==> config.mk <==
export PLATFORM = ihp-sg13g2
export DESIGN_NAME = ogr_job_scheduler
export DESIGN_NICKNAME = d
export VERILOG_FILES = /design/src/rtl/ogr_job_scheduler.sv
export SDC_FILE = /design/constraint.sdc
export NUM_CORES = 1
export LEC_CHECK = 0
export ABC_AREA = 0
export ABC_CLOCK_PERIOD_IN_PS = 17700
export BUFFER_PORTS_ARGS = -buffer_cell sg13g2_buf_4
export CORE_MARGIN = 25
export CORE_UTILIZATION = 60
export CTS_BUF_LIST = sg13g2_buf_16
export DETAILED_ROUTE_END_ITERATION = 10
export HOLD_SLACK_MARGIN = 0.05
export PLACE_DENSITY = 0.87
export SLEW_MARGIN = 30
export SYNTH_ARGS = -nofsm -noshare
export SYNTH_HDL_FRONTEND = slang
export SYNTH_SLANG_ARGS = --single-unit
==> constraint.sdc <==
create_clock -name clock -period 17.7 [get_ports clock]
set_input_delay 0 -clock clock [delete_from_list [all_inputs] [get_ports clock]]
set_output_delay 0 -clock clock [all_outputs]
set_load 0.02 [all_outputs]
==> src/rtl/ogr_job_scheduler.sv <==
// rtl/ogr_job_scheduler.sv - dispatches search jobs to free engines and serialises their results
// Per-engine slots track IDLE/RUNNING/DONE; a round-robin arbiter drains DONE slots into one output register.
module ogr_job_scheduler #(
  parameter int NUM_ENGINES = 4,
  parameter int JOB_W       = 48,
  parameter int CNT_W       = 16,
  parameter int TAG_W       = 16
) (
  input  logic                         clock,
  input  logic                         reset,
  input  logic                         job_valid,
  output logic                         job_ready,
  input  logic [JOB_W-1:0]             job_data,
  output logic [NUM_ENGINES-1:0]       eng_start,
  output logic [JOB_W-1:0]             eng_job,
  input  logic [NUM_ENGINES-1:0]       eng_done,
  input  logic [NUM_ENGINES*CNT_W-1:0] eng_count,
  output logic                         res_valid,
  input  logic                         res_ready,
  output logic [63:0]                  res_data,
  output logic                         busy
);

  localparam logic [1:0] S_IDLE = 2'd0;
  localparam logic [1:0] S_RUN  = 2'd1;
  localparam logic [1:0] S_DONE = 2'd2;
  localparam int PTR_W = (NUM_ENGINES > 1) ? $clog2(NUM_ENGINES) : 1;

  logic [1:0]       slot_state     [NUM_ENGINES];
  logic [1:0]       slot_state_nxt [NUM_ENGINES];
  logic [15:0]      slot_maxdist   [NUM_ENGINES];
  logic [TAG_W-1:0] slot_tag       [NUM_ENGINES];
  logic [CNT_W-1:0] slot_count     [NUM_ENGINES];
  logic [TAG_W-1:0] tag_cnt;
  logic [PTR_W-1:0] rr_ptr;

  logic             disp_found;
  logic             accept;
  logic [PTR_W-1:0] disp_idx;
  logic             coll_found;
  logic             collect;
  logic [PTR_W-1:0] coll_idx;
  logic [PTR_W-1:0] scan_idx;
  logic             any_idle_nxt;
  logic             any_active;

  // Descending scan so the lowest-index idle slot is the one left standing.
  always_comb begin
    disp_found = 1'b0;
    disp_idx   = '0;
    for (int i = NUM_ENGINES - 1; i >= 0; i--) begin
      if (slot_state[i] == S_IDLE) begin
        disp_found = 1'b1;
        disp_idx   = PTR_W'(i);
      end
    end
  end

  assign accept = job_valid && job_ready && disp_found;

  // Offsets scanned high to low from rr_ptr so the nearest DONE slot wins.
  always_comb begin
    coll_found = 1'b0;
    coll_idx   = '0;
    scan_idx   = '0;
    for (int k = NUM_ENGINES - 1; k >= 0; k--) begin
      scan_idx = PTR_W'((int'(rr_ptr) + k) % NUM_ENGINES);
      if (slot_state[scan_idx] == S_DONE) begin
        coll_found = 1'b1;
        coll_idx   = scan_idx;
      end
    end
  end

  assign collect = coll_found && (!res_valid || res_ready);

  always_comb begin
    any_idle_nxt = 1'b0;
    any_active   = 1'b0;
    for (int i = 0; i < NUM_ENGINES; i++) begin
      slot_state_nxt[i] = slot_state[i];
      if (accept && disp_idx == PTR_W'(i)) begin
        slot_state_nxt[i] = S_RUN;
      end else if (slot_state[i] == S_RUN && eng_done[i]) begin
        slot_state_nxt[i] = S_DONE;
      end else if (collect && coll_idx == PTR_W'(i)) begin
        slot_state_nxt[i] = S_IDLE;
      end
      if (slot_state_nxt[i] == S_IDLE) any_idle_nxt = 1'b1;
      if (slot_state[i] != S_IDLE) any_active = 1'b1;
    end
  end

  assign busy = any_active || res_valid;

  always_ff @(posedge clock or posedge reset) begin
    if (reset) begin
      for (int i = 0; i < NUM_ENGINES; i++) begin
        slot_state[i]   <= S_IDLE;
        slot_maxdist[i] <= '0;
        slot_tag[i]     <= '0;
        slot_count[i]   <= '0;
      end
      tag_cnt   <= '0;
      rr_ptr    <= '0;
      job_ready <= 1'b0;
      eng_start <= '0;
      eng_job   <= '0;
      res_valid <= 1'b0;
      res_data  <= '0;
    end else begin
      job_ready <= any_idle_nxt;
      eng_start <= '0;
      eng_job   <= '0;
      for (int i = 0; i < NUM_ENGINES; i++) begin
        slot_state[i] <= slot_state_nxt[i];
        if (slot_state[i] == S_RUN && eng_done[i]) begin
          slot_count[i] <= eng_count[i*CNT_W +: CNT_W];
        end
      end
      if (accept) begin
        eng_start              <= NUM_ENGINES'(1) << disp_idx;
        eng_job                <= job_data;
        slot_maxdist[disp_idx] <= job_data[15:0];
        slot_tag[disp_idx]     <= tag_cnt;
        tag_cnt                <= tag_cnt + 1'b1;
      end
      if (collect) begin
        res_valid <= 1'b1;
        res_data  <= {slot_maxdist[coll_idx], 16'(slot_count[coll_idx]),
                      16'(slot_tag[coll_idx]), 5'b0, 3'(coll_idx), 8'h00};
        rr_ptr    <= (coll_idx == PTR_W'(NUM_ENGINES - 1)) ? '0 : coll_idx + 1'b1;
      end else if (res_ready) begin
        res_valid <= 1'b0;
      end
    end
  end

endmodule

* Yosys cells after proc, flatten, opt, wreduce, memory -nomap -nowiden
Index checks and enable logic that the tools add are counted.
Word-level totals: bits in registers 322, input port bits 120, output and inout port bits 119, word-level logic and storage cells 156
Cells by class: add/sub/neg operators 5, $lt $le $gt $ge 7, equality and inequality tests 14, shift-type cells 1, multiplexer cells 66, bitwise logic cells 6, reductions and logical operators 34
Operators with widths (count):
- $bwmux W64 | 2
- $mux W16 | 7
- $bmux W16 S2 | 3
- $mux W2 | 29
- $mux W48 | 1
- $demux W16 S2 | 1
- $logic_not A2 Y1 | 10
- $ge A3 B3 Y1 const B | 6
- $mux W1 | 18
- $not A2 Y3 | 6
- $add A16 B1 Y16 const B | 1
- $bmux W2 S2 | 4
- $eq A2 B2 Y1 const B | 8
- $logic_and A1 B1 Y1 | 16
- $eq A2 B1 Y1 const B | 6
- $reduce_bool A2 Y1 | 5
- $add A2 B1 Y2 const B | 2
- $add A2 B2 Y2 const B | 2
- $mux W4 | 1
- $shl A1 B2 Y4 const A | 1
- $lt A3 B1 Y1 const B | 1
- $logic_or A1 B1 Y1 | 2
- $logic_not A1 Y1 | 1

* Logic depth before layout (Yosys ltp)
Gate-level depths: netlist of run 1.
word-level depth 20, depth in mapped cells 9, depth with buffers taken out 6

* Worst setup path after synthesis of run 1
Ideal clock, no wire load.
kind register -> register, start register tag_cnt[3], end register tag_cnt[12], data arrival time 1.213 ns, data required time 17.577 ns, setup slack 16.364 ns, stages on the path, launching flop included 10, path buffers 3, cell sequence dfrbpq_1 > buf_8 > and4_1 > buf_8 > nand4_1 > nor3_2 > and3_1 > buf_8 > nand4_1 > xnor2_1
Between the ends: cells in the longest elaborated chain, start to end 1
Ends and longest elaborated chain:
- start, declared | line 34 | logic [TAG_W-1:0] tag_cnt;
- start signal, assigned | line 126 | tag_cnt <= tag_cnt + 1'b1;
- $add A16 B1 Y16 | line 126
Every way passes these cells. A chain may end at the register's enable or synchronous reset.

* Worst setup path in the final report of run 1
start register slot_state[1] in the netlist's numbering, end register res_data[60]
Between the ends: cells in the longest elaborated chain, start to end 12, elaborated cells on any way between the ends 29
Ends and longest elaborated chain:
- start, declared | line 29 | logic [1:0] slot_state [NUM_ENGINES];
- start signal, assigned by index | line 116 | slot_state[i] <= slot_state_nxt[i];
- $bmux W2 S2 | line 68 | if (slot_state[scan_idx] == S_DONE) begin
- $mux W2 (not written as such) (2 in a row) | line 68
- $eq A2 B2 Y1 | line 68
- $mux W2 (4 in a row) | line 68
- $not A2 Y3 (not written as such) | line 130 | res_data <= {slot_maxdist[coll_idx], 16'(slot_count[coll_idx]),
- $bmux W16 S2 | line 130
- $mux W16 (not written as such) (2 in a row) | line 130
- end signal, assigned | line 130
- end, declared | line 20 | output logic [63:0] res_data,
Several ways; a longest one is shown, not always the timed one. The select of a mux whose other input is x is not followed.

==> results of run 1 <==
-- per-stage QoR --
| stage | std cells | hold WS, ps |
|---|---|---|
| final | 1417 | 91.9 |
| after floorplan | 992 | 86.5 |
| after global routing | 1417 | 77.9 |
| after CTS | 1417 | 77.3 |
| after detailed placement | 1242 | 151 |
| after global placement | 1242 | 150 |
-- layout make-up --
type	instances	area share
repair buffers	465	0.187
flip-flops and latches	322	0.487
tie cells	14	0.00314
multi-input cells	516	0.234
clock buffers	58	0.0812
inverters	42	0.00706
-- flip-flops by register name, summed over array words and instances (netlist names) --
signal / count
slot_maxdist: 64
slot_tag: 64
eng_start: 4
tag_cnt: 16
res_valid: 1
slot_state: 8
slot_count: 64
eng_job: 48
rr_ptr: 2
job_ready: 1
res_data: 50
-- report_power, final --
| group | switching, mW | total, mW | internal [mW] |
|---|---|---|---|
| registers | 0.117 | 1.49 | 1.38 |
| clock network | 0.229 | 0.705 | 0.476 |
| logic | 0.416 | 0.873 | 0.457 |
| total | 0.761 | 3.07 | 2.31 |
-- worst max-delay path, stage by stage (launching register included) --
cell	delay (ps)
dfrbpq_1	210
nor2b_1	280
o21ai_1	100
a221oi_1	670
buf_1	330
buf_1	290
buf_1	350
mux4_1	310
mux2_1	120
-- metal layers --
layer | part of all wire | track usage | up-vias
Metal5 | 0.00027 | 0 | -
Metal4 | 0.036 | 0.00373 | 4
Metal3 | 0.38 | 0.151 | 262
Metal2 | 0.58 | 0.310 | 4695
Metal1 | - | - | 4567
-- cells by family after synthesis --
| logic type | count (synthesis) | share of synthesized area |
|---|---|---|
| AND/OR/NAND/NOR | 150 | 0.0541 |
| multiplexers | 253 | 0.197 |
| XOR/XNOR | 16 | 0.00944 |
| AO/OA/AOI/OAI | 97 | 0.0477 |
| other | 1 | 0.000295 |
| buffers and inverters | 140 | 0.0499 |
| flip-flops | 322 | 0.641 |
-- worst max path at each step --
stage | startpoint | endpoint | slack (ps) | cells past startpoint
2_1_floorplan | reset | eng_job[0] | 12070 | 1
3_3_place_gp | slot_state[1] | res_data[48] | 15120 | 8
3_5_place_dp | slot_state[1] | res_data[60] | 14990 | 8
4_1_cts | slot_state[1] | res_data[60] | 14970 | 8
5_1_grt | slot_state[1] | res_data[62] | 14790 | 9
6_report | slot_state[1] | res_data[60] | 14910 | 8
-- cells in the final DEF, fill, tap and decap left out --
| cell | n |
|---|---|
| mux2_1 | 240 |
| and4_1 | 3 |
| buf_16 | 58 |
| nand3b_1 | 5 |
| nand3_1 | 5 |
| nor2b_1 | 7 |
| o21ai_1 | 12 |
| nor2_1 | 12 |
| and3_1 | 1 |
| nand2_1 | 45 |
| nand2_2 | 1 |
| a221oi_1 | 37 |
| buf_1 | 124 |
| xor2_1 | 4 |
| xnor2_1 | 12 |
| nor4_1 | 2 |
| inv_1 | 42 |
| a21o_1 | 7 |
| nor3_2 | 1 |
| tielo | 14 |
| nor4_2 | 1 |
| a21oi_1 | 4 |
| nand4_1 | 5 |
| nor3_1 | 3 |
| dlygate4sd3_1 | 117 |
| buf_4 | 224 |
| a22oi_1 | 37 |
| dfrbpq_1 | 322 |
| or2_1 | 3 |
| and2_1 | 49 |
| nand2b_1 | 7 |
| mux4_1 | 13 |
==> results.yml, run 1 <==
routing:
  antenna_left: 0
  num_vias: 9528
  totalWireLength_mm: 55.5
  metal2Wirelength_mm: 32.1
  routed-wl-metal3_mm: 21.4
  dr.pass1.iters: 5
  wl_per_cell_um: 39.2
  drc_errors: 0
  metal4WireLength_mm: 2.02
  viasPerCell: 6.72
  drt_iter0_drc: 581
placed_design:
  port-buffer-count: 224
  gp_congestion: 0.549
  dpl_cell_area_sq_um: 27800
  dp_hpwl_mm: 36.9
  pre_cts_ws_ps: 14990
logic_synthesis:
  syn_area_per_cell_sq_um: 25.1
  synthFlopType: "dfrbpq_1"
  ys_types: 32
  synthCells: 979
  synth.top_cell.area_share: 0.641
  yosys_warnings: 1
  synth.cell_area_sq_um: 24600
  synth.most_common_cell: "dfrbpq_1"
  synthTopCellsByArea: "dfrbpq_1, mux2_1, a221oi_1"
  yosysTopAreaCell: "dfrbpq_1"
  synth-seq-area-share: 0.641
  synth_seq_cells: 322
  ys_top_cells_by_count: "dfrbpq_1, mux2_1, and2_1, buf_1, nand2_1"
global_routing:
  antenna_found_initial: 0
  grt_use_total: 0.112
  grt_pass1_wl_mm: 82.5
  grt_start_max_net_pins: 9
  first_global_vias: 10000
  grt_remaining_overflow: 0
clock_network:
  cts_max_level: 3
  cts_tree: "built"
  postCtsResizedCells: 0
  path_clk_slew_ps: 20
  clk_latency_ps: 270
  cts_setup_buffers: 0
  clock_sinks: 322
  hold_buffers: 117
  cts_buffers: 50
  clock-root-buffer: "buf_16"
  cts_buffer_depth: 3
worst_setup_path:
  critical_path_class: "reg2reg"
  crit_fanout: 8
  rr_startpoint: "slot_state[1]"
  r2r_cells: 8
  critPathCaptureType: "flip-flop"
  cp_data_arrival_time_ps: 2930
  rrSetupSlack_ps: 14910
  start_kind: "flip-flop"
  required_ps: 17840
  r2r-end: "res_data[60]"
die:
  tap_cells: 0
  die-area_sq_um: 63700
  core_area_sq_um: 40400
  pin_count: 239
  rows: 53
  die_x_um: 252
  die_h_um: 252
  start_util: 0.609
power:
  total_power_mw: 3.07
  vdd_drop_max_mv: 1.46
  p_leak_nw: 858
  powerDensity_nw_per_um2: 94.8
final_layout:
  antenna_cells: 0
  syn2layout_area_growth_pct: 31.7
  layout-drive-gt1-share: 0.201
  fin_area_sq_um: 32400
  fillers: 1231
  nets: 1531
  regArea_sq_um: 15800
  multi_input_comb_area_sq_um: 7590
  finish.utilization: 0.802
flow_run:
  maxCapViolations: 0
min_path:
  min_from: "eng_done[2]"
  holdPathEnd: "slot_count[28]"
  whs_path_depth: 3
  hold_path_class: "in2reg"
timing:
  drv_fanout: 0
  setup_viol: 0
  tightest_slew_ps: 797
  clock_skew_ps: 11.0
  layout_worst_path_cycle_share: 0.158
  max_slew_margin: 0.682
  rsz0062_at_grt: "false"
  finalHoldViolCount: 0
  min_period_ps: 2790
  drv_slew: 0
  setup_ws_ps: 14910
  timing.fmax_mhz: 358
  tns_ps: 0
outcome:
  status: "completed"
No activity file was read; power rests on OpenSTA's default activity.
==> run 2: changes to the inputs <==
--- a/config.mk
+++ b/config.mk
@@ -6,14 +6,14 @@
 export NUM_CORES = 1
 export LEC_CHECK = 0
 export ABC_AREA = 0
-export ABC_CLOCK_PERIOD_IN_PS = 17700
+export ABC_CLOCK_PERIOD_IN_PS = 2300
 export BUFFER_PORTS_ARGS = -buffer_cell sg13g2_buf_4
 export CORE_MARGIN = 25
-export CORE_UTILIZATION = 60
+export CORE_UTILIZATION = 50
 export CTS_BUF_LIST = sg13g2_buf_16
 export DETAILED_ROUTE_END_ITERATION = 10
 export HOLD_SLACK_MARGIN = 0.05
-export PLACE_DENSITY = 0.87
+export PLACE_DENSITY = 0.77
 export SLEW_MARGIN = 30
 export SYNTH_ARGS = -nofsm -noshare
 export SYNTH_HDL_FRONTEND = slang
==> constraint.sdc (replaced) <==
create_clock -name clock -period 2.3 [get_ports clock]
set_input_delay 0 -clock clock [delete_from_list [all_inputs] [get_ports clock]]
set_output_delay 0 -clock clock [all_outputs]
set_load 0.02 [all_outputs]
==> run 2 against run 1 <==
Against the previous run:
- combinational power rose to 7.5 times the previous value
- wire length down 6.4%
- sequential share of layout area down 0.31 points
- power rose to 7.6 times the previous value
- critical path type unchanged
- critical endpoint is now res_data[32]
- largest power group unchanged
- highest routed layer is now Metal4
==> results.yml, run 2 (synthesized netlist as in run 1, its figures left out) <==
routing:
  viasPerCell: 6.33
  wl_per_cell_um: 36.1
  drt_iter0_drc: 484
  totalWireLength_mm: 52.0
  num_vias: 9104
  drc_errors: 0
  antenna_left: 0
  dr.pass1.iters: 5
final_layout:
  layout_common_cells: "dfrbpq_1, mux2_1, buf_4"
  layout-drive-gt1-share: 0.211
  antenna_cells: 0
  layout_top_registers: "slot_count: 64 flops, slot_maxdist: 64 flops, slot_tag: 64 flops"
  fillers: 1937
  final_common_cell: "dfrbpq_1"
  nets: 1553
  syn2layout_area_growth_pct: 32.5
placed_design:
  gp_congestion: 0.549
  port-buffer-count: 224
  dp_hpwl_mm: 37.7
  pre_cts_ws_ps: 517
timing:
  rsz0062_at_grt: "false"
  drv_fanout: 0
  max_slew_margin: 0.638
  min_period_ps: 1820
  layout_worst_path_cycle_share: 0.791
  tns_ps: 0
  drv_slew: 0
  tightest_slew_ps: 908
  timing.fmax_mhz: 550
  clock_skew_ps: 7.48
  setup_viol: 0
  setup_ws_ps: 481
  hold_ws_ps: 97.8
  finalHoldViolCount: 0
die:
  core_area_sq_um: 48500
  die-area_sq_um: 73900
  tap_cells: 0
  start_util: 0.507
  rows: 58
  pin_count: 239
  die_h_um: 272
  die_x_um: 272
global_routing:
  grt_start_max_net_pins: 9
  grt_remaining_overflow: 0
  grt_use_total: 0.0912
  antenna_found_initial: 0
  first_global_vias: 9928
  grt_pass1_wl_mm: 77.8
min_path:
  hold_path_class: "in2async"
worst_setup_path:
  rrSetupSlack_ps: 480
  cp_data_arrival_time_ps: 1960
  start_kind: "flip-flop"
  crit_fanout: 8
  required_ps: 2440
  critPathCaptureType: "flip-flop"
  critical_path_class: "reg2reg"
clock_network:
  postCtsResizedCells: 0
  cts_buffers: 50
  hold_buffers: 116
  clock_sinks: 322
  cts_buffer_depth: 3
  cts_setup_buffers: 0
  clk_latency_ps: 270
  cts_tree: "built"
  cts_max_level: 3
  clock-root-buffer: "buf_16"
  path_clk_slew_ps: 30
power:
  p_seq_frac: 0.489
  p_sw_mw: 5.52
  powerDensity_nw_per_um2: 716
  p_int_mw: 17.8
  vdd_drop_max_mv: 19.1
  p_sw_frac: 0.237
  p_clk_frac: 0.229
  p_leak_nw: 1340
  power_frac_comb: 0.282
outcome:
  status: "completed"
flow_run:
  maxCapViolations: 0
[run 2: power by group through the flow]
stage | clock network (mW) | logic, mW | registers (mW)
floorplan | 0 | 4.33 | 11.5
global placement | 0 | 6.31 | 11.4
detailed placement | 0 | 6.44 | 11.5
CTS | 5.37 | 6.60 | 11.4
global route | 5.57 | 7.12 | 11.6
finish | 5.35 | 6.58 | 11.4
[run 2: final timing paths]
| path | startpoint | cells past startpoint | end |
|---|---|---|---|
| max reg2reg | slot_state[1] | 7 | res_data[32] |
| min in group clock | eng_done[0] | 3 | slot_state[7] |
| max | slot_state[1] | 7 | res_data[32] |
| min | reset | 3 | slot_state[2] |
| min reg2reg | res_data[9] | 2 | res_data[9] |
| max in group asynchronous | reset | 6 | res_data[42] |
[run 2: cell type report]
| class | instances | area, sq um | area share |
|---|---|---|---|
| Clock buffer | 58 | 2630 | 0.0807 |
| Sequential cell | 322 | 15800 | 0.484 |
| Tie cell | 14 | 102 | 0.00312 |
| Multi-Input combinational cell | 516 | 7590 | 0.233 |
| Timing Repair Buffer | 487 | 6270 | 0.192 |
| Inverter | 42 | 234 | 0.00718 |
[run 2: metrics by stage]
step / power, mW / instance area, sq um / util / cells
after floorplan: 15.8 / 24700 / - / 992
final: 23.3 / 32600 / 0.672 / 1439
after global routing: 24.3 / 32600 / 0.672 / 1439
after detailed placement: 17.9 / 28100 / 0.579 / 1265
after CTS: 23.4 / 32600 / 0.672 / 1439
after global placement: 17.7 / 28100 / 0.579 / 1265
[run 2: routing by layer]
metal | track usage | vias up | wire length, um
Metal1 | - | 4613 | -
Metal2 | 0.236 | 4369 | 29400
Metal3 | 0.139 | 122 | 21700
Metal4 | 0.000469 | 0 | 817
Metal5 | 0 | - | 0
[run 2: worst max-delay path, cell delays in order (launching register included)]
cell,delay (ps)
dfrbpq_1,200
nor2b_1,280
o21ai_1,100
a221oi_1,190
buf_1,230
buf_1,280
mux4_1,290
mux2_1,120
==> run 3: changes to the inputs <==
--- a/config.mk
+++ b/config.mk
@@ -6,14 +6,14 @@
 export NUM_CORES = 1
 export LEC_CHECK = 0
 export ABC_AREA = 0
-export ABC_CLOCK_PERIOD_IN_PS = 2300
+export ABC_CLOCK_PERIOD_IN_PS = 1700
 export BUFFER_PORTS_ARGS = -buffer_cell sg13g2_buf_4
 export CORE_MARGIN = 25
-export CORE_UTILIZATION = 50
+export CORE_UTILIZATION = 56
 export CTS_BUF_LIST = sg13g2_buf_16
 export DETAILED_ROUTE_END_ITERATION = 10
 export HOLD_SLACK_MARGIN = 0.05
-export PLACE_DENSITY = 0.77
+export PLACE_DENSITY = 0.82
 export SLEW_MARGIN = 30
 export SYNTH_ARGS = -nofsm -noshare
 export SYNTH_HDL_FRONTEND = slang
==> constraint.sdc (replaced) <==
create_clock -name clock -period 1.7 [get_ports clock]
set_input_delay 0 -clock clock [delete_from_list [all_inputs] [get_ports clock]]
set_output_delay 0 -clock clock [all_outputs]
set_load 0.02 [all_outputs]
==> run 3 against run 2 <==
Against the previous run:
- critical path depth stayed put
- first-iteration DRC count shrank 12%
- count of clock-buffer cells in the layout did not move
- global-route usage rose by 1.1 points
- sequential share of layout area shrank 0.29 points
- critical endpoint is now res_data[59]
- via count increased by 2.4%
==> results.yml, run 3 (synthesized netlist as in run 1, its figures left out) <==
outcome:
  status: "completed"
clock_network:
  clk_latency_ps: 270
  cts_setup_buffers: 0
  cts_buffers: 50
  cts_buffer_depth: 3
  clock-root-buffer: "buf_16"
  cts_max_level: 3
  path_clk_slew_ps: 20
  cts_tree: "built"
  clock_sinks: 322
routing:
  drc_errors: 0
  viasPerCell: 6.40
  antenna_left: 0
  wl_per_cell_um: 36.6
  metal4WireLength_mm: 1.24
  dr.pass1.iters: 5
  metal2Wirelength_mm: 31.0
  routed-wl-metal3_mm: 21.0
  totalWireLength_mm: 53.2
  num_vias: 9322
  drt_iter0_drc: 426
global_routing:
  grt_remaining_overflow: 0
  grt_use_total: 0.102
  grt_start_max_net_pins: 9
  antenna_found_initial: 0
  grt_pass1_wl_mm: 80.0
  first_global_vias: 10000
timing:
  finalHoldViolCount: 0
  drv_slew: 0
  setup_ws_ps: 120
  max_slew_margin: 0.845
  rsz0062_at_grt: "false"
  tightest_slew_ps: 388
  clock_skew_ps: 4.81
  timing.fmax_mhz: 633
  setup_viol: 0
  layout_worst_path_cycle_share: 0.930
  drv_fanout: 0
  tns_ps: 0
  min_period_ps: 1580
  hold_ws_ps: 93.8
die:
  die-area_sq_um: 67400
  pin_count: 239
  start_util: 0.567
  die_h_um: 260
  die_x_um: 260
  tap_cells: 0
  core_area_sq_um: 43400
  rows: 55
worst_setup_path:
  crit_fanout: 7
  critPathCaptureType: "flip-flop"
  crit_path_max_incr_delay_ps: 270
  rr_startpoint: "slot_state[6]"
  required_ps: 1840
  critPathLaunch: "slot_state[6]"
  cp_data_arrival_time_ps: 1720
  start_kind: "flip-flop"
  critical_path_class: "reg2reg"
  worst_path_max_delay_cell: "mux4_1"
  path_cells: "nand2b_1 -> o21ai_1 -> a221oi_1 -> buf_2 -> buf_1 -> mux4_1 -> mux2_1"
final_layout:
  layout_top_registers: "slot_count: 64 flops, slot_maxdist: 64 flops, slot_tag: 64 flops"
  stdcell_count: 1456
  final_common_cell: "dfrbpq_1"
  finish.utilization: 0.755
  nets: 1570
  layout-drive-gt1-share: 0.218
  syn2layout_area_growth_pct: 33.3
  layout_common_cells: "dfrbpq_1, mux2_1, buf_4"
  antenna_cells: 0
power:
  p_seq_frac: 0.485
  p_sw_mw: 7.63
  p_sw_frac: 0.239
  power_frac_comb: 0.288
  p_int_mw: 24.2
  p_clk_frac: 0.227
  p_leak_nw: 1020
  vdd_drop_max_mv: 19.1
  powerDensity_nw_per_um2: 971
placed_design:
  port-buffer-count: 224
  dp_hpwl_mm: 37.8
  post-place-cells: 1281
  pre_cts_ws_ps: 65.0
  gp_congestion: 0.549
min_path:
  min_from: "eng_done[3]"
  hold_path_class: "in2reg"
flow_run:
  maxCapViolations: 0
## run 3: cell count changes in the layout (fill, tap and decap cells not counted)
cell / before / now
buf_2: 13 / 24
buf_1: 130 / 133
buf_8: 0 / 3
nor2_1: 12 / 11
dlygate4sd3_1: 116 / 117
buf_4: 228 / 227
nor2_2: 0 / 1
## run 3: layer usage
| layer | vias up | global-route usage | share of wire |
|---|---|---|---|
| Metal5 | - | 0 | 0.000056 |
| Metal4 | 2 | 0.00139 | 0.023 |
| Metal3 | 170 | 0.144 | 0.39 |
| Metal2 | 4497 | 0.279 | 0.58 |
| Metal1 | 4653 | - | - |
## run 3: worst paths after layout
kind                                  to  slack, ps  cells after the start
max                         res_data[59]        120                      7
min reg2reg                 res_data[49]        300                      2
min in group asynchronous    eng_job[45]        130                      3
max in group asynchronous   res_data[21]       1070                      5
min                        slot_state[1]         90                      3
max reg2reg                 res_data[59]        120                      7
## run 3: power groups by stage
stage	combinational, mW	sequential (mW)	clock [mW]
6_report	9.16	15.5	7.23
5_1_grt	9.88	15.7	7.53
4_1_cts	9.07	15.4	7.23
3_5_place_dp	8.83	15.5	0
3_3_place_gp	8.62	15.4	0
2_1_floorplan	5.86	15.6	0
## run 3: through the flow
stage / power [mW] / area [sq um]
after global placement: 24.0 / 28200
final: 31.8 / 32800
after detailed placement: 24.3 / 28200
after floorplan: 21.4 / 24700
after global routing: 33.1 / 32800
after CTS: 31.7 / 32800
## run 3: layout make-up
class / count / area, sq um
Inverter: 42 / 234
Fill cell: 1495 / 10600
Multi-Input combinational cell: 516 / 7590
Sequential cell: 322 / 15800
Clock buffer: 58 / 2630
Tie cell: 14 / 102
Timing Repair Buffer: 504 / 6460
## run 3: timing repair
action                                  CTS  global route
endpoints found under the hold margin   183             0
hold buffers                            117             0
endpoints found under the setup margin    0            42
gates resized for setup                   0             4
## run 3: critical path: cells and delay by family (launching register included)
kind                   cells  cell delay (ps)
buffers and inverters      2              410
and+or+nand+nor            1              170
DFF                        1              220
muxes                      2              390
AOI/OAI and AO/OA          2              270
